Note: the PDK is modified. The flow below ran on ASAP7 with modified .lib files, in which the cells' delays, pin capacitances and power were randomly rescaled. The results are therefore not those of the original ASAP7. The other PDK files (.lef, .gds, wire RC) are unchanged.

## src/rtl/definitions_pkg.sv

```systemverilog
// Shared RV32I definitions: opcodes, encoder formats, error codes and request record.
package definitions_pkg;

    typedef enum logic [6:0] {
        OPC_LUI    = 7'b0110111,
        OPC_AUIPC  = 7'b0010111,
        OPC_JAL    = 7'b1101111,
        OPC_JALR   = 7'b1100111,
        OPC_BRANCH = 7'b1100011,
        OPC_LOAD   = 7'b0000011,
        OPC_STORE  = 7'b0100011,
        OPC_OP_IMM = 7'b0010011,
        OPC_OP     = 7'b0110011
    } opcode_t;

    typedef enum logic [2:0] {FMT_R, FMT_I, FMT_S, FMT_B, FMT_J, FMT_U} enc_fmt_t;

    localparam logic [1:0] ERR_NONE   = 2'b00;
    localparam logic [1:0] ERR_OPCODE = 2'b01;
    localparam logic [1:0] ERR_RANGE  = 2'b10;
    localparam logic [1:0] ERR_ALIGN  = 2'b11;

    typedef struct packed {
        opcode_t     opcode;
        logic [4:0]  rd;
        logic [4:0]  rs1;
        logic [4:0]  rs2;
        logic [2:0]  funct3;
        logic [6:0]  funct7;
        logic [31:0] imm;
    } instr_req_t;

    // True when v is representable as a w-bit two's-complement value.
    function automatic logic fits_signed(input logic [31:0] v, input int w);
        int s;
        s = $signed(v);
        return (s >= -(1 << (w - 1))) && (s < (1 << (w - 1)));
    endfunction

endpackage

```

## src/rtl/instr_packer.sv

```systemverilog
// Combinational RV32I word packer: opcode -> format -> 32-bit word, plus legality verdict.
module instr_packer
    import definitions_pkg::*;
(
    input  instr_req_t  req,
    output logic [31:0] word,
    output logic [1:0]  err_code
);

    enc_fmt_t    fmt;
    logic        known;
    logic [31:0] imm;

    assign imm = req.imm;

    // NOTE: every always_comb output gets a default first, so no path leaves it unassigned (no latch).
    always_comb begin
        fmt   = FMT_I;
        known = 1'b1;
        case (req.opcode)
            OPC_OP:                          fmt = FMT_R;
            OPC_OP_IMM, OPC_LOAD, OPC_JALR:  fmt = FMT_I;
            OPC_STORE:                       fmt = FMT_S;
            OPC_BRANCH:                      fmt = FMT_B;
            OPC_JAL:                         fmt = FMT_J;
            OPC_LUI, OPC_AUIPC:              fmt = FMT_U;
            default:                         known = 1'b0;
        endcase
    end

    always_comb begin
        word = '0;
        case (fmt)
            FMT_R: word = {req.funct7, req.rs2, req.rs1, req.funct3, req.rd, req.opcode};
            FMT_I: begin
                // Shift-immediates carry funct7 in the upper bits and a 5-bit shamt.
                if (req.opcode == OPC_OP_IMM && req.funct3[1:0] == 2'b01)
                    word = {req.funct7, imm[4:0], req.rs1, req.funct3, req.rd, req.opcode};
                else
                    word = {imm[11:0], req.rs1, req.funct3, req.rd, req.opcode};
            end
            FMT_S: word = {imm[11:5], req.rs2, req.rs1, req.funct3, imm[4:0], req.opcode};
            FMT_B: word = {imm[12], imm[10:5], req.rs2, req.rs1, req.funct3,
                           imm[4:1], imm[11], req.opcode};
            FMT_J: word = {imm[20], imm[10:1], imm[11], imm[19:12], req.rd, req.opcode};
            FMT_U: word = {imm[31:12], req.rd, req.opcode};
            default: word = '0;
        endcase
    end

    always_comb begin
        err_code = ERR_NONE;
        if (!known)
            err_code = ERR_OPCODE;
        else if (((fmt == FMT_B || fmt == FMT_J) && imm[0]) ||
                 (fmt == FMT_U && imm[11:0] != 12'h000))
            err_code = ERR_ALIGN;
        else if (((fmt == FMT_I || fmt == FMT_S) && !fits_signed(imm, 12)) ||
                 (fmt == FMT_B && !fits_signed(imm, 13)) ||
                 (fmt == FMT_J && !fits_signed(imm, 21)))
            err_code = ERR_RANGE;
    end

endmodule

```

## src/rtl/instr_encoder.sv

```systemverilog
// Sequential instruction assembler: accepts field-level requests, packs them and
// writes each legal word to instruction memory at an auto-incrementing address.
module instr_encoder
    import definitions_pkg::*;
#(
    parameter int                ADDR_W    = 8,
    parameter logic [ADDR_W-1:0] BASE_ADDR = '0
) (
    input  logic              clk,
    input  logic              reset,
    input  logic              clear,
    input  logic              req_valid,
    output logic              req_ready,
    input  opcode_t           req_opcode,
    input  logic [4:0]        req_rd,
    input  logic [4:0]        req_rs1,
    input  logic [4:0]        req_rs2,
    input  logic [2:0]        req_funct3,
    input  logic [6:0]        req_funct7,
    input  logic [31:0]       req_imm,
    output logic              mem_we,
    output logic [ADDR_W-1:0] mem_addr,
    output logic [31:0]       mem_wdata,
    input  logic              mem_ack,
    output logic [ADDR_W:0]   count,
    output logic              full,
    output logic              err,
    output logic [1:0]        err_code
);

    typedef enum logic [1:0] {S_IDLE, S_ENCODE, S_WRITE} state_t;

    localparam logic [ADDR_W-1:0] ADDR_ONE  = ADDR_W'(1);
    localparam logic [ADDR_W:0]   COUNT_ONE = (ADDR_W + 1)'(1);

    state_t      state;
    instr_req_t  cap;
    logic [31:0] pack_word;
    logic [1:0]  pack_err;

    // count never exceeds 2^ADDR_W, so its top bit alone marks capacity reached.
    assign full      = count[ADDR_W];
    assign req_ready = (state == S_IDLE) && !full;

    instr_packer u_packer (
        .req      (cap),
        .word     (pack_word),
        .err_code (pack_err)
    );

    // NOTE: the capture register has no reset; it is only read in ENCODE, after being loaded.
    always_ff @(posedge clk) begin
        if (!clear && req_valid && req_ready)
            cap <= '{opcode: req_opcode, rd: req_rd, rs1: req_rs1, rs2: req_rs2,
                     funct3: req_funct3, funct7: req_funct7, imm: req_imm};
    end

    // NOTE: sequential state uses non-blocking assignments only, so every register sees pre-edge values.
    always_ff @(posedge clk or posedge reset) begin
        if (reset) begin
            state     <= S_IDLE;
            mem_we    <= 1'b0;
            mem_addr  <= BASE_ADDR;
            mem_wdata <= '0;
            count     <= '0;
            err       <= 1'b0;
            err_code  <= ERR_NONE;
        end else if (clear) begin
            state    <= S_IDLE;
            mem_we   <= 1'b0;
            mem_addr <= BASE_ADDR;
            count    <= '0;
            err      <= 1'b0;
            err_code <= ERR_NONE;
        end else begin
            case (state)
                S_IDLE: begin
                    if (req_valid && req_ready)
                        state <= S_ENCODE;
                end
                S_ENCODE: begin
                    if (pack_err != ERR_NONE) begin
                        err      <= 1'b1;
                        err_code <= pack_err;
                        state    <= S_IDLE;
                    end else begin
                        mem_wdata <= pack_word;
                        mem_we    <= 1'b1;
                        state     <= S_WRITE;
                    end
                end
                S_WRITE: begin
                    if (mem_ack) begin
                        mem_we   <= 1'b0;
                        mem_addr <= mem_addr + ADDR_ONE;
                        if (!full)
                            count <= count + COUNT_ONE;
                        state <= S_IDLE;
                    end
                end
                default: state <= S_IDLE;
            endcase
        end
    end

endmodule

```

## config.mk

```make
export PLATFORM = asap7
export DESIGN_NAME = instr_encoder
export DESIGN_NICKNAME = d
export VERILOG_FILES = /design/src/rtl/definitions_pkg.sv /design/src/rtl/instr_packer.sv /design/src/rtl/instr_encoder.sv
export SDC_FILE = /design/constraint.sdc
export NUM_CORES = 1
export LEC_CHECK = 0
export BUFFER_PORTS_ARGS = -buffer_cell BUFx2_ASAP7_75t_R
export CORE_ASPECT_RATIO = 0.7
export CORE_MARGIN = 1.5
export CORE_UTILIZATION = 50
export CORNER = TC
export DETAILED_ROUTE_END_ITERATION = 8
export PLACE_DENSITY = 0.74
export SLEW_MARGIN = 20
export SYNTH_ARGS = -nofsm -noshare
export SYNTH_HDL_FRONTEND = slang
export SYNTH_HIERARCHICAL = 1
export SYNTH_MINIMUM_KEEP_SIZE = 0
export SYNTH_SLANG_ARGS = --single-unit
export TC_NLDM_LIB_FILES = /design/modified/asap7sc7p5t_AO_RVT_TT_nldm_211120.lib /design/modified/asap7sc7p5t_INVBUF_RVT_TT_nldm_220122.lib /design/modified/asap7sc7p5t_OA_RVT_TT_nldm_211120.lib /design/modified/asap7sc7p5t_SIMPLE_RVT_TT_nldm_211120.lib /design/modified/asap7sc7p5t_SEQ_RVT_TT_nldm_220123.lib
```

## constraint.sdc

```tcl
# times in ps, capacitances in fF
create_clock -name clk -period 575 [get_ports clk]
set_input_delay 28.75 -clock clk [delete_from_list [all_inputs] [get_ports clk]]
set_output_delay 28.75 -clock clk [all_outputs]
set_load 2 [all_outputs]
```

## asap7_excerpts/config.mk

```make
# Some lines of asap7/config.mk
# A value set with ?= is a default, which the design's own settings replace.
export DONT_USE_CELLS          = *x1p*_ASAP7* *xp*_ASAP7*
export DONT_USE_CELLS          += SDF* ICG*
export PLACE_DENSITY ?= 0.60
export MIN_ROUTING_LAYER       ?= M2
export MIN_CLK_ROUTING_LAYER   ?= M4
export MAX_ROUTING_LAYER       ?= M7
```

## asap7_excerpts/tech.lef

```lef
# Some lines of asap7/lef/asap7_tech_1x_201209.lef
LAYER M1
  TYPE ROUTING ;
  DIRECTION VERTICAL ;
  PITCH 0.036 ;
  WIDTH 0.018 ;
END M1
LAYER M2
  TYPE ROUTING ;
  DIRECTION HORIZONTAL ;
  WIDTH 0.018 ;
  PITCH 0.045 0.036 ;
END M2
LAYER M3
  TYPE ROUTING ;
  DIRECTION VERTICAL ;
  PITCH 0.036 ;
  WIDTH 0.018 ;
END M3
LAYER M4
  TYPE ROUTING ;
  DIRECTION HORIZONTAL ;
  PITCH 0.048 ;
  WIDTH 0.024 ;
END M4
LAYER M5
  TYPE ROUTING ;
  DIRECTION VERTICAL ;
  PITCH 0.048 ;
  WIDTH 0.024 ;
END M5
LAYER M6
  TYPE ROUTING ;
  DIRECTION HORIZONTAL ;
  PITCH 0.064 ;
  WIDTH 0.032 ;
END M6
LAYER M7
  TYPE ROUTING ;
  DIRECTION VERTICAL ;
  PITCH 0.064 ;
  WIDTH 0.032 ;
  TYPE ROUTING ;
  DIRECTION VERTICAL ;
END M7
# Some lines of asap7/lef/asap7sc7p5t_28_R_1x_220121a.lef
SITE asap7sc7p5t
  CLASS CORE ;
  SIZE 0.054 BY 0.270 ;
END asap7sc7p5t
```

## asap7_excerpts/setRC.tcl

```tcl
# Some lines of asap7/setRC.tcl
# kohm/um and fF/um, for estimates until the routed wires are extracted.
set_layer_rc -layer M2 -resistance 4.62311E-02 -capacitance 1.84542E-01
set_layer_rc -layer M3 -resistance 3.63251E-02 -capacitance 1.53955E-01
set_layer_rc -layer M4 -resistance 2.03083E-02 -capacitance 1.89434E-01
set_layer_rc -layer M5 -resistance 1.93005E-02 -capacitance 1.71593E-01
set_layer_rc -layer M6 -resistance 1.18619E-02 -capacitance 1.76146E-01
set_layer_rc -layer M7 -resistance 1.25311E-02 -capacitance 1.47030E-01
set_wire_rc -signal -resistance 3.23151E-02 -capacitance 1.73323E-01
set_wire_rc -clock -resistance 5.13971E-02 -capacitance 1.44549E-01
```

## asap7_excerpts/modified/cells.lib

```liberty
/* modified .lib (not the original values) */
/* Excerpt of the modified library that the flow read. It holds, for a selection of cell families,
   the type with the most total area after synthesis of run 1. Some cells of the worst setup path
   after layout of run 1 are included. Some of that path's arcs have their delay table, with only
   the index points near the path's slews and loads. Where several tables fit an arc's edges, the
   slowest sets its delay; tables that set no delay on this path are left out. The other tables are
   samples, cut to their first index points. All files have the units and conditions of the first.
   Other cells, attributes and tables are omitted. */
/* /design/modified/asap7sc7p5t_AO_RVT_TT_nldm_211120.lib (modified) */
library (asap7sc7p5t_AO_RVT_TT_nldm_211120) {
  delay_model : table_lookup;
  capacitive_load_unit (1,ff);
  leakage_power_unit : "1pW";
  time_unit : "1ps";
  voltage_unit : "1V";
  input_threshold_pct_fall : 50;
  input_threshold_pct_rise : 50;
  nom_voltage : 0.7;
  output_threshold_pct_fall : 50;
  output_threshold_pct_rise : 50;
  slew_lower_threshold_pct_fall : 10;
  slew_lower_threshold_pct_rise : 10;
  slew_upper_threshold_pct_fall : 90;
  slew_upper_threshold_pct_rise : 90;
  lu_table_template (delay_template_7x7_x1) {
    variable_1 : input_net_transition;
    variable_2 : total_output_net_capacitance;
  }
  cell (AO21x2_ASAP7_75t_R) {
    area : 0.10206;
    leakage_power () {
      value : 96.899;
    }
    pin (Y) {
      direction : output;
      function : "(A1 * A2) + (B)";
      max_capacitance : 92.16;
    }
    pin (A1) {
      direction : input;
      capacitance : 0.712114;
    }
    pin (A2) {
      direction : input;
      capacitance : 0.731904;
    }
    pin (B) {
      direction : input;
      capacitance : 0.732731;
    }
  }
  cell (AOI22x1_ASAP7_75t_R) {
    area : 0.1458;
    pin (Y) {
      direction : output;
      function : "(!A1 * !B1) + (!A1 * !B2) + (!A2 * !B1) + (!A2 * !B2)";
      max_capacitance : 46.08;
      timing () {
        related_pin : "B2";
        timing_sense : negative_unate;
        timing_type : combinational;
        when : "(!A1 * !A2 * B1)";
        cell_fall (delay_template_7x7_x1) {
          index_1 ("20, 40, 80");
          index_2 ("0.72, 1.44");
          values ( \
            "21.7352, 25.336", \
            "28.1998, 33.0178", \
            "36.7485, 43.2396" \
          );
        }
      }
    }
    pin (A1) {
      direction : input;
      capacitance : 1.3712;
    }
    pin (A2) {
      direction : input;
      capacitance : 1.543;
    }
    pin (B1) {
      direction : input;
      capacitance : 1.25114;
    }
    pin (B2) {
      direction : input;
      capacitance : 1.43533;
    }
  }
}
/* /design/modified/asap7sc7p5t_INVBUF_RVT_TT_nldm_220122.lib (modified) */
library (asap7sc7p5t_INVBUF_RVT_TT_nldm_211120) {
  lu_table_template (delay_template_7x7_x1) {
    variable_1 : input_net_transition;
    variable_2 : total_output_net_capacitance;
  }
  power_lut_template (power_template_7x7_x1) {
    variable_1 : input_transition_time;
    variable_2 : total_output_net_capacitance;
  }
  cell (BUFx12f_ASAP7_75t_R) {
    area : 0.26244;
    leakage_power () {
      value : 810.36;
    }
    pin (Y) {
      direction : output;
      function : "A";
      max_capacitance : 368.64;
    }
    pin (A) {
      direction : input;
      capacitance : 2.88174;
    }
  }
  cell (BUFx6f_ASAP7_75t_R) {
    area : 0.1458;
    pin (Y) {
      direction : output;
      function : "A";
      max_capacitance : 184.32;
      timing () {
        related_pin : "A";
        timing_sense : positive_unate;
        timing_type : combinational;
        cell_fall (delay_template_7x7_x1) {
          index_1 ("10, 20, 40");
          index_2 ("46.08, 92.16");
          values ( \
            "41.087, 65.1401", \
            "44.4199, 68.4266", \
            "50.3977, 74.525" \
          );
        }
      }
    }
    pin (A) {
      direction : input;
      capacitance : 1.47953;
    }
  }
  cell (INVx1_ASAP7_75t_R) {
    area : 0.04374;
    leakage_power () {
      value : 58.321;
    }
    pin (Y) {
      direction : output;
      function : "!A";
      max_capacitance : 46.08;
      timing () {
        related_pin : "A";
        timing_sense : negative_unate;
        timing_type : combinational;
        cell_rise (delay_template_7x7_x1) {
          index_1 ("10, 20, 40, 80");
          index_2 ("1.44, 2.88, 5.76, 11.52");
          values ( \
            "17.1915, 25.6231, 42.5322, 76.1334", \
            "22.5975, 31.3236, 48.0371, 81.4619", \
            "30.6339, 41.7894, 59.1436, 92.5192", \
            "41.6225, 57.3362, 80.393, 115.371" \
          );
        }
      }
      internal_power () {
        related_pin : "A";
        rise_power (power_template_7x7_x1) {
          index_1 ("5, 10, 20");
          index_2 ("0.72, 1.44");
          values ( \
            "0.113066, 0.116024", \
            "0.1081, 0.110891", \
            "0.106359, 0.108124" \
          );
        }
      }
    }
    pin (A) {
      direction : input;
      capacitance : 0.849301;
    }
  }
}
/* /design/modified/asap7sc7p5t_OA_RVT_TT_nldm_211120.lib (modified) */
library (asap7sc7p5t_OA_RVT_TT_nldm_211120) {
  lu_table_template (delay_template_7x7_x1) {
    variable_1 : input_net_transition;
    variable_2 : total_output_net_capacitance;
  }
  cell (OA21x2_ASAP7_75t_R) {
    area : 0.10206;
    leakage_power () {
      value : 145.814;
    }
    pin (Y) {
      direction : output;
      function : "(A1 * B) + (A2 * B)";
      max_capacitance : 92.16;
    }
    pin (A1) {
      direction : input;
      capacitance : 0.637887;
    }
    pin (A2) {
      direction : input;
      capacitance : 0.672625;
    }
    pin (B) {
      direction : input;
      capacitance : 0.658552;
    }
  }
  cell (OA31x2_ASAP7_75t_R) {
    area : 0.2187;
    pin (Y) {
      direction : output;
      function : "(A1 * B1) + (A2 * B1) + (A3 * B1)";
      max_capacitance : 92.16;
      timing () {
        related_pin : "A1";
        timing_sense : positive_unate;
        timing_type : combinational;
        cell_fall (delay_template_7x7_x1) {
          index_1 ("10, 20, 40");
          index_2 ("2.88, 5.76");
          values ( \
            "35.7758, 42.9274", \
            "38.2609, 45.4177", \
            "42.5756, 49.8191" \
          );
        }
      }
    }
    pin (A1) {
      direction : input;
      capacitance : 1.01402;
    }
    pin (A2) {
      direction : input;
      capacitance : 1.01926;
    }
    pin (A3) {
      direction : input;
      capacitance : 1.22319;
    }
    pin (B1) {
      direction : input;
      capacitance : 0.57707;
    }
  }
}
/* /design/modified/asap7sc7p5t_SIMPLE_RVT_TT_nldm_211120.lib (modified) */
library (asap7sc7p5t_SIMPLE_RVT_TT_nldm_211120) {
  lu_table_template (delay_template_7x7_x1) {
    variable_1 : input_net_transition;
    variable_2 : total_output_net_capacitance;
  }
  power_lut_template (power_template_7x7_x1) {
    variable_1 : input_transition_time;
    variable_2 : total_output_net_capacitance;
  }
  cell (AND2x2_ASAP7_75t_R) {
    area : 0.08748;
    leakage_power () {
      value : 161.769;
    }
    pin (Y) {
      direction : output;
      function : "(A * B)";
      max_capacitance : 92.16;
    }
    pin (A) {
      direction : input;
      capacitance : 0.584824;
    }
    pin (B) {
      direction : input;
      capacitance : 0.63685;
    }
  }
  cell (AND5x1_ASAP7_75t_R) {
    area : 0.11664;
    pin (Y) {
      direction : output;
      function : "(A * B * C * D * E)";
      max_capacitance : 368.64;
      timing () {
        related_pin : "E";
        timing_sense : positive_unate;
        timing_type : combinational;
        cell_rise (delay_template_7x7_x1) {
          index_1 ("5, 10, 20, 40");
          index_2 ("5.76, 11.52");
          values ( \
            "74.5854, 103.552", \
            "75.7888, 104.746", \
            "77.7463, 106.694", \
            "80.8862, 109.857" \
          );
        }
      }
    }
    pin (A) {
      direction : input;
      capacitance : 0.623699;
    }
    pin (B) {
      direction : input;
      capacitance : 0.565871;
    }
    pin (C) {
      direction : input;
      capacitance : 0.564748;
    }
    pin (D) {
      direction : input;
      capacitance : 0.566489;
    }
    pin (E) {
      direction : input;
      capacitance : 0.611079;
    }
  }
  cell (NAND2x1_ASAP7_75t_R) {
    area : 0.08748;
    leakage_power () {
      value : 62.0401;
    }
    pin (Y) {
      direction : output;
      function : "(!A) + (!B)";
      max_capacitance : 46.08;
      timing () {
        related_pin : "B";
        timing_sense : negative_unate;
        timing_type : combinational;
        cell_rise (delay_template_7x7_x1) {
          index_1 ("80, 160, 320");
          index_2 ("0.72, 1.44");
          values ( \
            "22.462, 28.5477", \
            "31.1515, 39.331", \
            "44.1951, 54.841" \
          );
        }
      }
    }
    pin (A) {
      direction : input;
      capacitance : 1.19812;
    }
    pin (B) {
      direction : input;
      capacitance : 1.1983;
    }
  }
  cell (NOR2x1_ASAP7_75t_R) {
    area : 0.08748;
    leakage_power () {
      value : 60.7265;
    }
    pin (Y) {
      direction : output;
      function : "(!A * !B)";
      max_capacitance : 46.08;
      timing () {
        related_pin : "A";
        timing_sense : negative_unate;
        timing_type : combinational;
        cell_rise (delay_template_7x7_x1) {
          index_1 ("5, 10");
          index_2 ("0.72, 1.44");
          values ( \
            "8.45149, 11.0064", \
            "9.82071, 12.3957" \
          );
        }
      }
      internal_power () {
        related_pin : "B";
        rise_power (power_template_7x7_x1) {
          index_1 ("5, 10, 20");
          index_2 ("0.72, 1.44, 2.88");
          values ( \
            "0.16878, 0.172088, 0.174465", \
            "0.163429, 0.168519, 0.169931", \
            "0.159755, 0.162467, 0.16548" \
          );
        }
      }
    }
    pin (A) {
      direction : input;
      capacitance : 1.13154;
    }
    pin (B) {
      direction : input;
      capacitance : 1.14941;
    }
  }
  cell (OR4x1_ASAP7_75t_R) {
    area : 0.10206;
    leakage_power () {
      value : 95.9331;
    }
    pin (Y) {
      direction : output;
      function : "(A) + (B) + (C) + (D)";
      max_capacitance : 46.08;
    }
    pin (A) {
      direction : input;
      capacitance : 0.548481;
    }
    pin (B) {
      direction : input;
      capacitance : 0.507707;
    }
    pin (C) {
      direction : input;
      capacitance : 0.503955;
    }
    pin (D) {
      direction : input;
      capacitance : 0.521853;
    }
  }
  cell (OR5x1_ASAP7_75t_R) {
    area : 0.11664;
    pin (Y) {
      direction : output;
      function : "(A) + (B) + (C) + (D) + (E)";
      max_capacitance : 46.08;
      timing () {
        related_pin : "E";
        timing_sense : positive_unate;
        timing_type : combinational;
        cell_fall (delay_template_7x7_x1) {
          index_1 ("20, 40");
          index_2 ("1.44, 2.88");
          values ( \
            "54.5291, 62.0274", \
            "57.8708, 65.3584" \
          );
        }
      }
    }
    pin (A) {
      direction : input;
      capacitance : 0.475328;
    }
    pin (B) {
      direction : input;
      capacitance : 0.432094;
    }
    pin (C) {
      direction : input;
      capacitance : 0.430566;
    }
    pin (D) {
      direction : input;
      capacitance : 0.431145;
    }
    pin (E) {
      direction : input;
      capacitance : 0.465468;
    }
  }
  cell (TIEHIx1_ASAP7_75t_R) {
    area : 0.04374;
    leakage_power () {
      value : 0.762845;
    }
    pin (H) {
      direction : output;
      function : "1";
    }
  }
  cell (XNOR2x2_ASAP7_75t_R) {
    area : 0.16038;
    leakage_power () {
      value : 241.268;
    }
    pin (Y) {
      direction : output;
      function : "(A * B) + (!A * !B)";
      max_capacitance : 92.16;
      timing () {
        related_pin : "A";
        timing_sense : positive_unate;
        timing_type : combinational;
        when : "B";
        cell_rise (delay_template_7x7_x1) {
          index_1 ("5, 10");
          index_2 ("1.44, 2.88, 5.76");
          values ( \
            "19.6628, 22.9812, 28.6799", \
            "20.6995, 24.0175, 29.7173" \
          );
        }
      }
    }
    pin (A) {
      direction : input;
      capacitance : 1.25472;
    }
    pin (B) {
      direction : input;
      capacitance : 1.21305;
    }
  }
}
/* /design/modified/asap7sc7p5t_SEQ_RVT_TT_nldm_220123.lib (modified) */
library (asap7sc7p5t_SEQ_RVT_TT_nldm_220123) {
  lu_table_template (delay_template_7x7) {
    variable_1 : input_net_transition;
    variable_2 : total_output_net_capacitance;
  }
  power_lut_template (passive_power_template_7x1) {
    variable_1 : input_transition_time;
  }
  cell (DFFASRHQNx1_ASAP7_75t_R) {
    area : 0.37908;
    leakage_power () {
      value : 222.187;
    }
    pin (QN) {
      direction : output;
      function : "IQN";
      max_capacitance : 46.08;
    }
    pin (CLK) {
      direction : input;
      capacitance : 0.513818;
      internal_power () {
        when : "(!D * !RESETN * !SETN * !QN)";
        rise_power (passive_power_template_7x1) {
          index_1 ("5, 10");
          values ( \
            "0.277695, 0.274672" \
          );
        }
      }
    }
    pin (D) {
      direction : input;
      capacitance : 0.623464;
    }
    pin (RESETN) {
      direction : input;
      capacitance : 0.821167;
    }
    pin (SETN) {
      direction : input;
      capacitance : 1.19819;
    }
    ff (IQN,IQNN) {
      clear : "!SETN";
      clocked_on : "CLK";
      next_state : "!D";
      preset : "!RESETN";
    }
  }
  cell (DFFHQNx1_ASAP7_75t_R) {
    area : 0.2916;
    pin (QN) {
      direction : output;
      function : "IQN";
      max_capacitance : 46.08;
      timing () {
        related_pin : "CLK";
        timing_sense : non_unate;
        timing_type : rising_edge;
        cell_fall (delay_template_7x7) {
          index_1 ("10, 20");
          index_2 ("0.72, 1.44, 2.88");
          values ( \
            "50.4348, 56.0322, 64.9309", \
            "53.9352, 59.5342, 68.4311" \
          );
        }
      }
    }
    pin (CLK) {
      direction : input;
      capacitance : 0.526957;
    }
    pin (D) {
      direction : input;
      capacitance : 0.620292;
    }
    ff (IQN,IQNN) {
      clocked_on : "CLK";
      next_state : "!D";
    }
  }
}
```

The following results are with the modified .lib, not the original.
The excerpt's cells in the synthesized netlist of run 1
Cells by type
  DFFASRHQNx1: number 55, total area 20.849 sq um
  DFFHQNx1: number 64, total area 18.662 sq um
  NOR2x1: number 76, total area 6.648 sq um
  INVx1: number 126, total area 5.511 sq um
  AO21x2: number 50, total area 5.103 sq um
  NAND2x1: number 41, total area 3.587 sq um
  OA21x2: number 35, total area 3.572 sq um
  BUFx12f: number 7, total area 1.837 sq um
  AND2x2: number 19, total area 1.662 sq um
  OR4x1: number 12, total area 1.225 sq um
  OA31x2: number 4, total area 0.875 sq um
  AND5x1: number 5, total area 0.583 sq um
  BUFx6f: number 3, total area 0.437 sq um
  OR5x1: number 3, total area 0.350 sq um
  AOI22x1: number 2, total area 0.292 sq um
  XNOR2x2: number 1, total area 0.160 sq um
  TIEHIx1: number 1, total area 0.044 sq um
  types not in the excerpt (22): number 147, total area 15.469 sq um
  all cells: number 651, total area 86.868 sq um

Slew, load and delay along the final worst setup path of run 1
Loads are pin plus wire capacitance. Wire resistance can move a delay away from a plain table lookup.
Launch
  kind: register -> register
  clock arrival at the launching flip-flop: 85.7 ps
Arcs
  DFFHQNx1: timing arc CLK to QN, transitions rise to fall, wire delay to the input 0.0 ps, input slew 14.0 ps, fanout 2, output load 2.16 fF, cell delay 61.8 ps, output arrival 147.5 ps
  INVx1: timing arc A to Y, transitions fall to rise, wire delay to the input 0.1 ps, input slew 32.8 ps, fanout 4, output load 4.54 fF, cell delay 47.5 ps, output arrival 195.1 ps
  AND4x1: timing arc D to Y, transitions rise to rise, wire delay to the input 0.7 ps, input slew 69.7 ps, fanout 1, output load 0.70 fF, cell delay 46.0 ps, output arrival 241.8 ps
  AND5x1: timing arc E to Y, transitions rise to rise, wire delay to the input 0.0 ps, input slew 18.4 ps, fanout 2, output load 3.17 fF, cell delay 64.1 ps, output arrival 306.0 ps
  AO22x1: timing arc B1 to Y, transitions rise to rise, wire delay to the input 0.9 ps, input slew 46.6 ps, fanout 1, output load 1.92 fF, cell delay 53.0 ps, output arrival 359.8 ps
  AOI22x1: timing arc B2 to Y, transitions rise to fall, wire delay to the input 0.4 ps, input slew 36.6 ps, fanout 1, output load 1.23 fF, cell delay 30.3 ps, output arrival 390.4 ps
  OA31x2: timing arc A1 to Y, transitions fall to fall, wire delay to the input 0.1 ps, input slew 35.0 ps, fanout 4, output load 3.19 fF, cell delay 42.2 ps, output arrival 432.7 ps
  OR5x1: timing arc E to Y, transitions fall to fall, wire delay to the input 0.1 ps, input slew 24.2 ps, fanout 2, output load 2.54 fF, cell delay 60.8 ps, output arrival 493.7 ps
  BUFx6f: timing arc A to Y, transitions fall to fall, wire delay to the input 0.2 ps, input slew 32.0 ps, fanout 50, output load 52.48 fF, cell delay 37.7 ps, output arrival 531.6 ps
  NAND2x1: timing arc B to Y, transitions fall to rise, wire delay to the input 26.7 ps, input slew 104.9 ps, fanout 1, output load 0.91 fF, cell delay 26.9 ps, output arrival 585.3 ps
  OA21x2: timing arc B to Y, transitions rise to rise, wire delay to the input 0.1 ps, input slew 28.9 ps, fanout 1, output load 0.66 fF, cell delay 30.8 ps, output arrival 616.1 ps
At the end point
  arrival time: 616.2 ps
  data required time: 638.4 ps
  slack: 22.2 ps

The following results are with the modified .lib, not the original.
==> impl_summary.log, run 1 <==
[metrics] routed via count divided by cell count: between 6 and 7
[metrics] grt total ovfl: 0
[metrics] number of synthesized register bits: 119
[metrics] Cell Int Power: roughly 0.00059 W
[metrics] Startpoint Class: flip-flop
[metrics] wl on M2: 780 microns
[metrics] Final setup viols: 0
[metrics] total power density per cell area: ~7900 nW/um^2
[metrics] M3 layer wire length in the routed design: around 900 microns
[metrics] I/O pin total: 124
[metrics] worst min-delay path category: in -> async
[metrics] worst-skew pair later-pin latency: slightly below 90 ps
[metrics] standard cell core area: around 170 sq um
[metrics] post-synthesis instance total: ~650
[metrics] endpoints failing hold: 0
[metrics] total chip power: ~0.00088 W
[metrics] maximum number of pins on one net before global-route repair: 56
[metrics] Data required, critical path: 638 ps
[metrics] Crit. End Element: flip-flop
[metrics] final wirelength: 1.98 mm
[metrics] part of the total power dissipated in sequential elements: between 40% and 50%
[metrics] total number of yosys warnings: 33
[metrics] Max-Slew Margin vs Limit: a little under two fifths
[metrics] M4 wire length: 231 microns
[metrics] sequential-to-total area share from yosys stat: between 40 and 50%
[metrics] run status: completed
[metrics] biggest fanout along the worst timing path: 50
[metrics] proportion of total power due to net switching: about 33%
[metrics] number of global-route vias before repair: 6316
[metrics] clock transition at the registers of the reported paths: 14 ps
[metrics] fmax: ~1800 MHz
[metrics] switching power summed over all nets: around 0.00029 W
[metrics] maximum VDD drop: 4.98 mV
[metrics] Final period util: 96.1%
[metrics] final sum of negative setup slack: 0 ps
[metrics] first-pass GRT wire length: between 3 and 4 mm
[metrics] Chip Width: about 19 microns
[metrics] gr usage total: a little under a tenth
[metrics] final worst hold slack: between 2 and 3 ps
[metrics] Area Growth Syn to Fin: 28.5%
[metrics] netlist area before placement: between 80 and 90 sq um
[metrics] Post-Route Skew: ~7.2 ps
[metrics] root buffer cell: BUFx4_ASAP7_75t_R
[metrics] Final Net Count: 1023
[metrics] post-placement setup slack: ~50 ps
[metrics] DRC violation count after routing: 0
[metrics] unrepaired setup endpoints after global routing: false
[metrics] drt first-iter violations: 154
[metrics] layout cell share with drive strength beyond 1: around 45%
[metrics] average cell area after synthesis: 0.133 sq um
[metrics] number of buffers added for setup after CTS: 0
[metrics] Fillers: 868
[metrics] CTS sink count: around 120
[metrics] die outline height: 14.0 microns
[metrics] post-CTS resize count: 0
[metrics] effective utilization at floorplan: ~51%
[metrics] number of standard-cell rows in the floorplan: 40
[metrics] leakage component of the power: between 70 and 80 nW
[metrics] clock buffer count from CTS: 17
[metrics] combinational group share of total power: between 20 and 30%
[metrics] Clock power frac: between 30% and 40%
[metrics] WL/cell: around 1.9 microns
[metrics] count of nets left with antenna violations after detail routing: 0
[metrics] number of iterations in the first detailed-routing pass: 4
[metrics] top metal layer carrying routed signals: M5
[metrics] Longest Clk Path Bufs: 2
[metrics] Final GP Congestion: 0.602
[metrics] unique cell type count in the Yosys netlist: 39
[metrics] category of the critical setup timing path: reg -> reg
[metrics] number of max-cap violations: 0
[metrics] hold buffers post-CTS: ~130
[metrics] Setup WS post-layout: 22.2 ps
[metrics] Slew Viols, Final: 0
[metrics] routed via count: just under 7000
[metrics] half-perimeter wire length of the detailed placement result: between 1 and 1.5 mm
[metrics] TritonCTS clock tree: done
[metrics] final period demand of the worst path: approximately 550 ps
[metrics] measured slew at the worst slew-check pin: 198 ps
[metrics] data arrival time at the worst-slack endpoint: 616 ps
[metrics] die footprint: between 200 and 300 sq um
[metrics] input/output buffers: between 100 and 150
[metrics] number of H-tree levels: 4
[metrics] antenna cell count: 0
[layout make-up]
class	count	area, sq um	share of cell area [%]
multi-input combinational	366	37.2	33.3
timing repair buffer	267	19.8	17.8
tie	55	2.41	2.15
clock inverter	9	0.583	0.522
tap	80	2.33	2.09
inverter	128	5.66	5.07
sequential	119	39.5	35.4
clock buffer	23	4.11	3.68
[critical path, cell delays in order, from the launching register on]
cell and delay (ps):
DFFHQNx1_ASAP7_75t_R 62, INVx1_ASAP7_75t_R 47, AND4x1_ASAP7_75t_R 46, AND5x1_ASAP7_75t_R 64, AO22x1_ASAP7_75t_R 53, AOI22x1_ASAP7_75t_R 30, OA31x2_ASAP7_75t_R 42, OR5x1_ASAP7_75t_R 61
BUFx6f_ASAP7_75t_R 38, NAND2x1_ASAP7_75t_R 27, OA21x2_ASAP7_75t_R 31
[power groups by stage]
| stage | Clock (W) | Sequential [W] | Combinational [W] |
|---|---|---|---|
| 6_report | 0.000266 | 0.000362 | 0.000252 |
| 5_1_grt | 0.000277 | 0.000365 | 0.000265 |
| 4_1_cts | 0.000268 | 0.000362 | 0.000252 |
| 3_5_place_dp | 0 | 0.000367 | 0.000235 |
| 3_3_place_gp | 0 | 0.000367 | 0.000232 |
| 2_1_floorplan | 0 | 0.000361 | 0.000184 |
[stage by stage]
stage / utilization [%] / area [sq um] / cells
2_1_floorplan: - / 89.2 / 705
3_3_place_gp: 57.3 / 97.2 / 881
3_5_place_dp: 57.3 / 97.2 / 881
4_1_cts: 65.8 / 112 / 1047
5_1_grt: 65.8 / 112 / 1047
6_report: 65.8 / 112 / 1047
[synthesized netlist by cell type, drive strengths merged]
cell	n	share of area, %
AND2	19	1.9
AND3	8	1.1
AND4	8	0.97
AND5	6	1.0
AO21	96	11
AO22	5	0.76
AO222	8	1.6
AO31	2	0.54
AO32	2	0.27
AOI21	8	1.1
AOI211	2	0.40
AOI22	2	0.34
BUF	37	5.2
DFFASRHQN	55	24
DFFHQN	64	21
INV	128	6.5
NAND2	41	4.1
NOR2	76	7.7
NOR3	1	0.18
OA21	35	4.1
OA211	8	1.1
OA31	4	1.0
OAI21	6	0.81
OR2	4	0.50
OR3	9	0.91
OR4	12	1.4
OR5	3	0.40
TIEHI	1	0.050
XNOR2	1	0.18
[path summary, 6_finish.rpt]
check	from	cells past startpoint	slack [ps]	end
setup reg to reg	cap[12]	10	22	mem_wdata[23]
hold reg to reg	err	1	73	err
hold / removal	reset	4	3	mem_addr[2]
setup / recovery	cap[12]	10	22	mem_wdata[23]
min in group clk	req_opcode[2]	4	7	cap[59]
max in group asynchronous	reset	4	504	mem_wdata[6]
[layout by cell type (no fill, tap or decap), drive strengths merged, types with 9 or more instances in the layout]
cell type	instances
OR4	12
AND2	19
OA21	35
DFFHQN	64
NOR2	76
OR3	9
TIEHI	55
INV	137
AO21	96
DFFASRHQN	55
BUF	290
NAND2	41
[registers in the layout, summed over array words and instances (netlist names)]
signal and count:
count 9, mem_wdata 32, mem_we 1, mem_addr 8
err_code 2, err 1, state 2, cap 64
[logic make-up (layout without fill, tap and decap cells)]
logic type                count (synthesis)  count (layout)  share of synthesized area [%]
DFF                                     119             119                           45.5
other                                     1              55                         0.0504
xor gates and xnor gates                  1               1                          0.185
buffers and inverters                   165             427                           11.6
and+or+nand+nor                         187             187                           20.2
AOI/OAI and AO/OA                       178             178                           22.5
[layer usage]
metal | up-vias | global-route usage [%]
M6 | 0 | 0
M3 | 463 | 16.7
M5 | 0 | 2.91
M4 | 81 | 3.56
M1 | 2663 | -
M7 | - | 0
M2 | 3650 | 22.2
Power figures use the tool's default switching activity.
==> run 2: changes to the inputs <==
PLACE_DENSITY = default   (was 0.74)
PLACE_DENSITY_LB_ADDON = 0.25   (was default)
The following results are with the modified .lib, not the original.
==> impl_summary.log, run 2 (synthesis results as in run 1) <==
[metrics] worst-skew pair later-pin latency: between 80 and 90 ps
[metrics] leakage component of the power: roughly 76 nW
[metrics] Startpoint Class: flip-flop
[metrics] number of standard-cell rows in the floorplan: 40
[metrics] part of the total power dissipated in sequential elements: between 40% and 50%
[metrics] final worst hold slack: 4.92 ps
[metrics] gr usage total: a little under a tenth
[metrics] clock buffer count from CTS: 17
[metrics] Largest stage delay, worst path: approximately 62 ps
[metrics] maximum VDD drop: between 5 and 6 mV
[metrics] measured slew at the worst slew-check pin: ~100 ps
[metrics] leading cell types in the layout, fill and taps excluded: BUFx2_ASAP7_75t_R, INVx1_ASAP7_75t_R, NOR2x1_ASAP7_75t_R
[metrics] Clock power frac: 31.1%
[metrics] Max-Slew Margin vs Limit: just under 70%
[metrics] post-placement setup slack: around 58 ps
[metrics] layout cell share with drive strength beyond 1: between 40% and 50%
[metrics] Crit. End Element: flip-flop
[metrics] total chip power: around 0.00089 W
[metrics] WL/cell: between 1.5 and 2 microns
[metrics] Final Net Count: 1027
[metrics] Post-Route Skew: between 6 and 7 ps
[metrics] combinational group share of total power: between 20 and 30%
[metrics] wl on M2: roughly 800 microns
[metrics] number of flip-flops in the largest register: 64
[metrics] switching power summed over all nets: ~0.0003 W
[metrics] Data required, critical path: 638 ps
[metrics] endpoints failing hold: 0
[metrics] data arrival time at the worst-slack endpoint: 592 ps
[metrics] CTS sink count: about 120
[metrics] Worst R2R Setup Slack: roughly 47 ps
[metrics] total area of multi-input combinational cells: between 30 and 40 sq um
[metrics] critical-path cell list: INVx1 > INVx2 > AND4x2 > OR2x2 > AO32x1 > OA31x2 > OR5x1 > BUFx3 > NAND2x1 > OA21x2
[metrics] input/output buffers: about 120
[metrics] M3 layer wire length in the routed design: 914 microns
[metrics] routed via count: 6815
[metrics] drt first-iter violations: 226
[metrics] Fillers: 858
[metrics] final sum of negative setup slack: 0 ps
[metrics] Final period util: 91.9%
[metrics] timing endpoint of the critical path: mem_wdata[3]
[metrics] M4 wire length: 204 microns
[metrics] register with the most flip-flops: cap
[metrics] post-CTS resize count: 0
[metrics] die footprint: 263 sq um
[metrics] FF-to-FF End: mem_wdata[3]
[metrics] cells on worst reg2reg path: 10
[metrics] half-perimeter wire length of the detailed placement result: between 1 and 1.5 mm
[metrics] grt total ovfl: 0
[metrics] biggest fanout along the worst timing path: 24
[metrics] die outline height: roughly 14 microns
[metrics] slowest stage cell on the critical path: DFFHQNx1_ASAP7_75t_R
[metrics] startpoint of the worst setup timing path: cap[61]
[metrics] unrepaired setup endpoints after global routing: false
[metrics] Slew Viols, Final: 0
[metrics] proportion of total power due to net switching: between 30% and 40%
[metrics] count of nets left with antenna violations after detail routing: 0
[metrics] Setup WS post-layout: roughly 47 ps
[metrics] standard cell core area: ~170 sq um
[metrics] number of buffers added for setup after CTS: 0
[metrics] Longest Clk Path Bufs: 2
[metrics] effective utilization at floorplan: approximately half
[metrics] Chip Width: around 19 microns
[metrics] final period demand of the worst path: roughly 530 ps
[metrics] total power density per cell area: approximately 7900 nW/um^2
[metrics] number of global-route vias before repair: roughly 6500
[metrics] DRC violation count after routing: 0
[metrics] number of H-tree levels: 4
[metrics] maximum number of pins on one net before global-route repair: a little over 40
[metrics] Area Growth Syn to Fin: 29.3%
[metrics] worst min-delay path category: in -> reg
[metrics] Cell Int Power: 0.000588 W
[metrics] run status: completed
[metrics] number of iterations in the first detailed-routing pass: 4
[metrics] clock transition at the registers of the reported paths: approximately 15 ps
[metrics] antenna cell count: 0
[metrics] root buffer cell: BUFx4_ASAP7_75t_R
[metrics] most frequent standard cell in the layout excluding fill and tap cells: BUFx2_ASAP7_75t_R
[metrics] Final setup viols: 0
[metrics] area occupied by registers: 39.5 sq um
[metrics] largest registers: cap (64), mem_wdata (32), count (9)
[metrics] routed via count divided by cell count: between 6 and 7
[metrics] Final GP Congestion: slightly below 0.6
[metrics] TritonCTS clock tree: done
[metrics] fmax: ~1900 MHz
[metrics] category of the critical setup timing path: reg -> reg
[metrics] I/O pin total: between 100 and 150
[metrics] number of max-cap violations: 0
[metrics] startpoint of the worst-slack reg-to-reg timing path: cap[61]
[metrics] final wirelength: 1.99 mm
[metrics] first-pass GRT wire length: between 3 and 4 mm
## run 2: how the worst min path moves through the flow
stage                             start            end  slack (ps)  cells after the start
after CTS                         reset            err         0.8                      5
after detailed placement          reset  mem_wdata[15]          57                      2
final                           mem_ack       state[1]           5                      4
after floorplan              req_rs2[4]        cap[46]          47                      1
after global placement    req_opcode[1]        cap[58]          65                      2
after global routing            mem_ack       state[1]           3                      4
## run 2: through the flow
| step | cell area (sq um) | util, % | cells |
|---|---|---|---|
| 3_3_place_gp | 97.0 | 57.2 | 880 |
| 2_1_floorplan | 89.2 | - | 705 |
| 5_1_grt | 112 | 66.2 | 1051 |
| 3_5_place_dp | 97.5 | 57.4 | 882 |
| 4_1_cts | 112 | 66.1 | 1050 |
| 6_report | 112 | 66.2 | 1051 |
## run 2: area by class of cell
| type | instances | area share, % |
|---|---|---|
| tap | 80 | 2.08 |
| multi-input combinational | 366 | 33.1 |
| timing repair buffer | 271 | 18.1 |
| inverter | 128 | 5.04 |
| sequential | 119 | 35.2 |
| clock buffer | 19 | 3.35 |
| tie | 55 | 2.14 |
| clock inverter | 13 | 0.935 |
## run 2: critical path: cells and delay by family (launching register included)
family	cells	cell delay (ps)
compound gates	3	121
simple gates	4	168
buf+inv	3	141
flops	1	62
## run 2: power groups by stage
stage               Combinational, W  Clock (W)  Sequential, W
finish                      0.000253   0.000277       0.000361
CTS                         0.000253   0.000279       0.000361
detailed placement          0.000236          0       0.000367
global route                0.000266   0.000287       0.000364
global placement            0.000232          0       0.000367
floorplan                   0.000184          0       0.000361
## run 2: timing repair
action                                 CTS  global route
hold buffers                           136             1
endpoints found under the hold margin   89             4
setup endpoints to repair                0             0
## run 2: routing by layer
metal  vias to the layer above  share of wire, %  GRT usage [%]
M7                           -                 0              0
M6                           0                 0              0
M5                           0               3.6           2.80
M4                          75                10           3.05
M3                         430                46           17.3
M2                        3639                40           22.1
M1                        2671                 -              -
==> run 3: changes to the inputs <==
CTS_CLUSTER_DIAMETER = 5   (was default)
clock period = 580 ps   (was 575 ps; I/O delays follow)
The following results are with the modified .lib, not the original.
==> impl_summary.log, run 3 (synthesis results as in run 1) <==
[metrics] total chip power: between 0.0008 and 0.0009 W
[metrics] cells on worst reg2reg path: 10
[metrics] M4 wire length: between 200 and 250 microns
[metrics] number of buffers added for setup after CTS: 0
[metrics] CTS sink count: between 100 and 150
[metrics] first-pass GRT wire length: about 3.1 mm
[metrics] data arrival time at the worst-slack endpoint: between 600 and 700 ps
[metrics] total power density per cell area: about 8000 nW/um^2
[metrics] final worst hold slack: around 1.7 ps
[metrics] die footprint: 263 sq um
[metrics] startpoint of the worst-slack reg-to-reg timing path: cap[61]
[metrics] Longest Clk Path Bufs: 2
[metrics] category of the critical setup timing path: reg -> reg
[metrics] number of flip-flops in the largest register: 64
[metrics] worst min-delay path category: in -> reg
[metrics] worst-skew pair later-pin latency: between 80 and 90 ps
[metrics] Final period util: a little over 90%
[metrics] number of iterations in the first detailed-routing pass: 4
[metrics] count of nets left with antenna violations after detail routing: 0
[metrics] slowest stage cell on the critical path: AND4x1_ASAP7_75t_R
[metrics] Setup WS post-layout: around 42 ps
[metrics] Slew Viols, Final: 0
[metrics] number of H-tree levels: 4
[metrics] half-perimeter wire length of the detailed placement result: 1.44 mm
[metrics] I/O pin total: approximately 120
[metrics] Hold Path Origin: clear
[metrics] die outline height: roughly 14 microns
[metrics] endpoints failing hold: 0
[metrics] root buffer cell: BUFx4_ASAP7_75t_R
[metrics] CP Buf/Inv Count: 3
[metrics] family with the most delay on the worst path: simple AND/OR/NAND/NOR gates
[metrics] run status: completed
[metrics] Final GP Congestion: approximately 0.58
[metrics] standard cell core area: ~170 sq um
[metrics] antenna cell count: 0
[metrics] clock transition at the registers of the reported paths: between 10 and 15 ps
[metrics] post-layout util: about two thirds
[metrics] Startpoint Class: flip-flop
[metrics] top metal layer carrying routed signals: M5
[metrics] Largest stage delay, worst path: ~91 ps
[metrics] routed via count: about 6700
[metrics] post-CTS resize count: 0
[metrics] measured slew at the worst slew-check pin: between 100 and 150 ps
[metrics] maximum number of pins on one net before global-route repair: 55
[metrics] clock buffer count from CTS: 17
[metrics] input/output buffers: roughly 120
[metrics] post-placement setup slack: 55.9 ps
[metrics] wl on M2: 815 microns
[metrics] effective utilization at floorplan: between 50% and 60%
[metrics] critical-path cell list: INVx1 > INVx2 > AND4x1 > OR4x1 > AOI22x1 > OA31x2 > OR5x1 > BUFx6f > NAND2x1 > OA21x2
[metrics] destination of the worst hold path: count[8]
[metrics] number of gates on the worst path with buffers counted: 10
[metrics] largest registers: cap (64), mem_wdata (32), count (9)
[metrics] routed via count divided by cell count: 6.45
[metrics] fmax: 1860 MHz
[metrics] M3 layer wire length in the routed design: roughly 870 microns
[metrics] WL/cell: approximately 1.9 microns
[metrics] Final Net Count: just over 1000
[metrics] DRC violation count after routing: 0
[metrics] leading cell types in the layout, fill and taps excluded: BUFx2_ASAP7_75t_R, INVx1_ASAP7_75t_R, NOR2x1_ASAP7_75t_R
[metrics] Final setup viols: 0
[metrics] Max-Slew Margin vs Limit: around 66%
[metrics] leakage component of the power: between 70 and 80 nW
[metrics] Crit. End Element: flip-flop
[metrics] layout cell share with drive strength beyond 1: a little under half
[metrics] final period demand of the worst path: 538 ps
[metrics] number of max-cap violations: 0
[metrics] final wirelength: just under 2 mm
[metrics] Worst R2R Setup Slack: around 42 ps
[metrics] number of global-route vias before repair: around 6400
[metrics] most frequent standard cell in the layout excluding fill and tap cells: BUFx2_ASAP7_75t_R
[metrics] biggest fanout along the worst timing path: 40
[metrics] register with the most flip-flops: cap
[metrics] Chip Width: ~19 microns
[metrics] number of standard-cell rows in the floorplan: 40
[metrics] gr usage total: between 9 and 10%
[metrics] maximum VDD drop: 5.60 mV
[metrics] TritonCTS clock tree: done
[metrics] FF-to-FF End: mem_wdata[10]
[metrics] final sum of negative setup slack: 0 ps
[metrics] number of cells on the worst hold path: 3
[metrics] Post-Route Skew: 6.18 ps
[metrics] grt total ovfl: 0
[metrics] Data required, critical path: 642 ps
[metrics] unrepaired setup endpoints after global routing: false
[metrics] drt first-iter violations: between 150 and 200
[metrics] Area Growth Syn to Fin: 29.1%
-- run 3: repair_timing --
item / CTS / global route
endpoints found under the hold margin: 126 / 0
setup endpoints to repair: 0 / 0
hold buffers: 134 / 0
-- run 3: power breakdown --
group / internal [W] / switching [W]
Combinational: 0.000125 / 0.000125
Sequential: 0.000310 / 0.0000479
Clock: 0.000164 / 0.000113
-- run 3: final cells by class --
| type | instances | area [sq um] |
|---|---|---|
| fillers | 872 | 57.5 |
| clock inverters | 8 | 0.525 |
| clock buffers | 24 | 4.43 |
| flip-flops and latches | 119 | 39.5 |
| repair buffers | 266 | 20.1 |
| well taps | 80 | 2.33 |
| tie cells | 55 | 2.41 |
| inverters | 128 | 5.66 |
| multi-input cells | 366 | 37.2 |
-- run 3: through the flow --
step | area (sq um) | std cells
6_report | 112 | 1046
5_1_grt | 112 | 1046
4_1_cts | 112 | 1046
3_5_place_dp | 97.5 | 880
3_3_place_gp | 96.9 | 878
2_1_floorplan | 89.2 | 705
-- run 3: worst max path at each step --
stage          slack [ps]       endpoint  startpoint
2_1_floorplan          92  mem_wdata[10]     cap[59]
3_3_place_gp           66   mem_wdata[5]     cap[12]
3_5_place_dp           56   mem_wdata[5]     cap[61]
4_1_cts                51   mem_wdata[6]     cap[61]
5_1_grt                31   mem_wdata[5]     cap[61]
6_report               42  mem_wdata[10]     cap[61]
-- run 3: routing by layer --
| metal | vias to the layer above | track usage (%) |
|---|---|---|
| M1 | 2661 | - |
| M2 | 3580 | 22.3 |
| M3 | 420 | 16.5 |
| M4 | 83 | 3.04 |
| M5 | 0 | 2.60 |
| M6 | 0 | 0 |
| M7 | - | 0 |
-- run 3: tightest hold or removal path, delay by kind of cell --
family	cells	cell delay, ps
compound gates	1	22
buf+inv	2	47
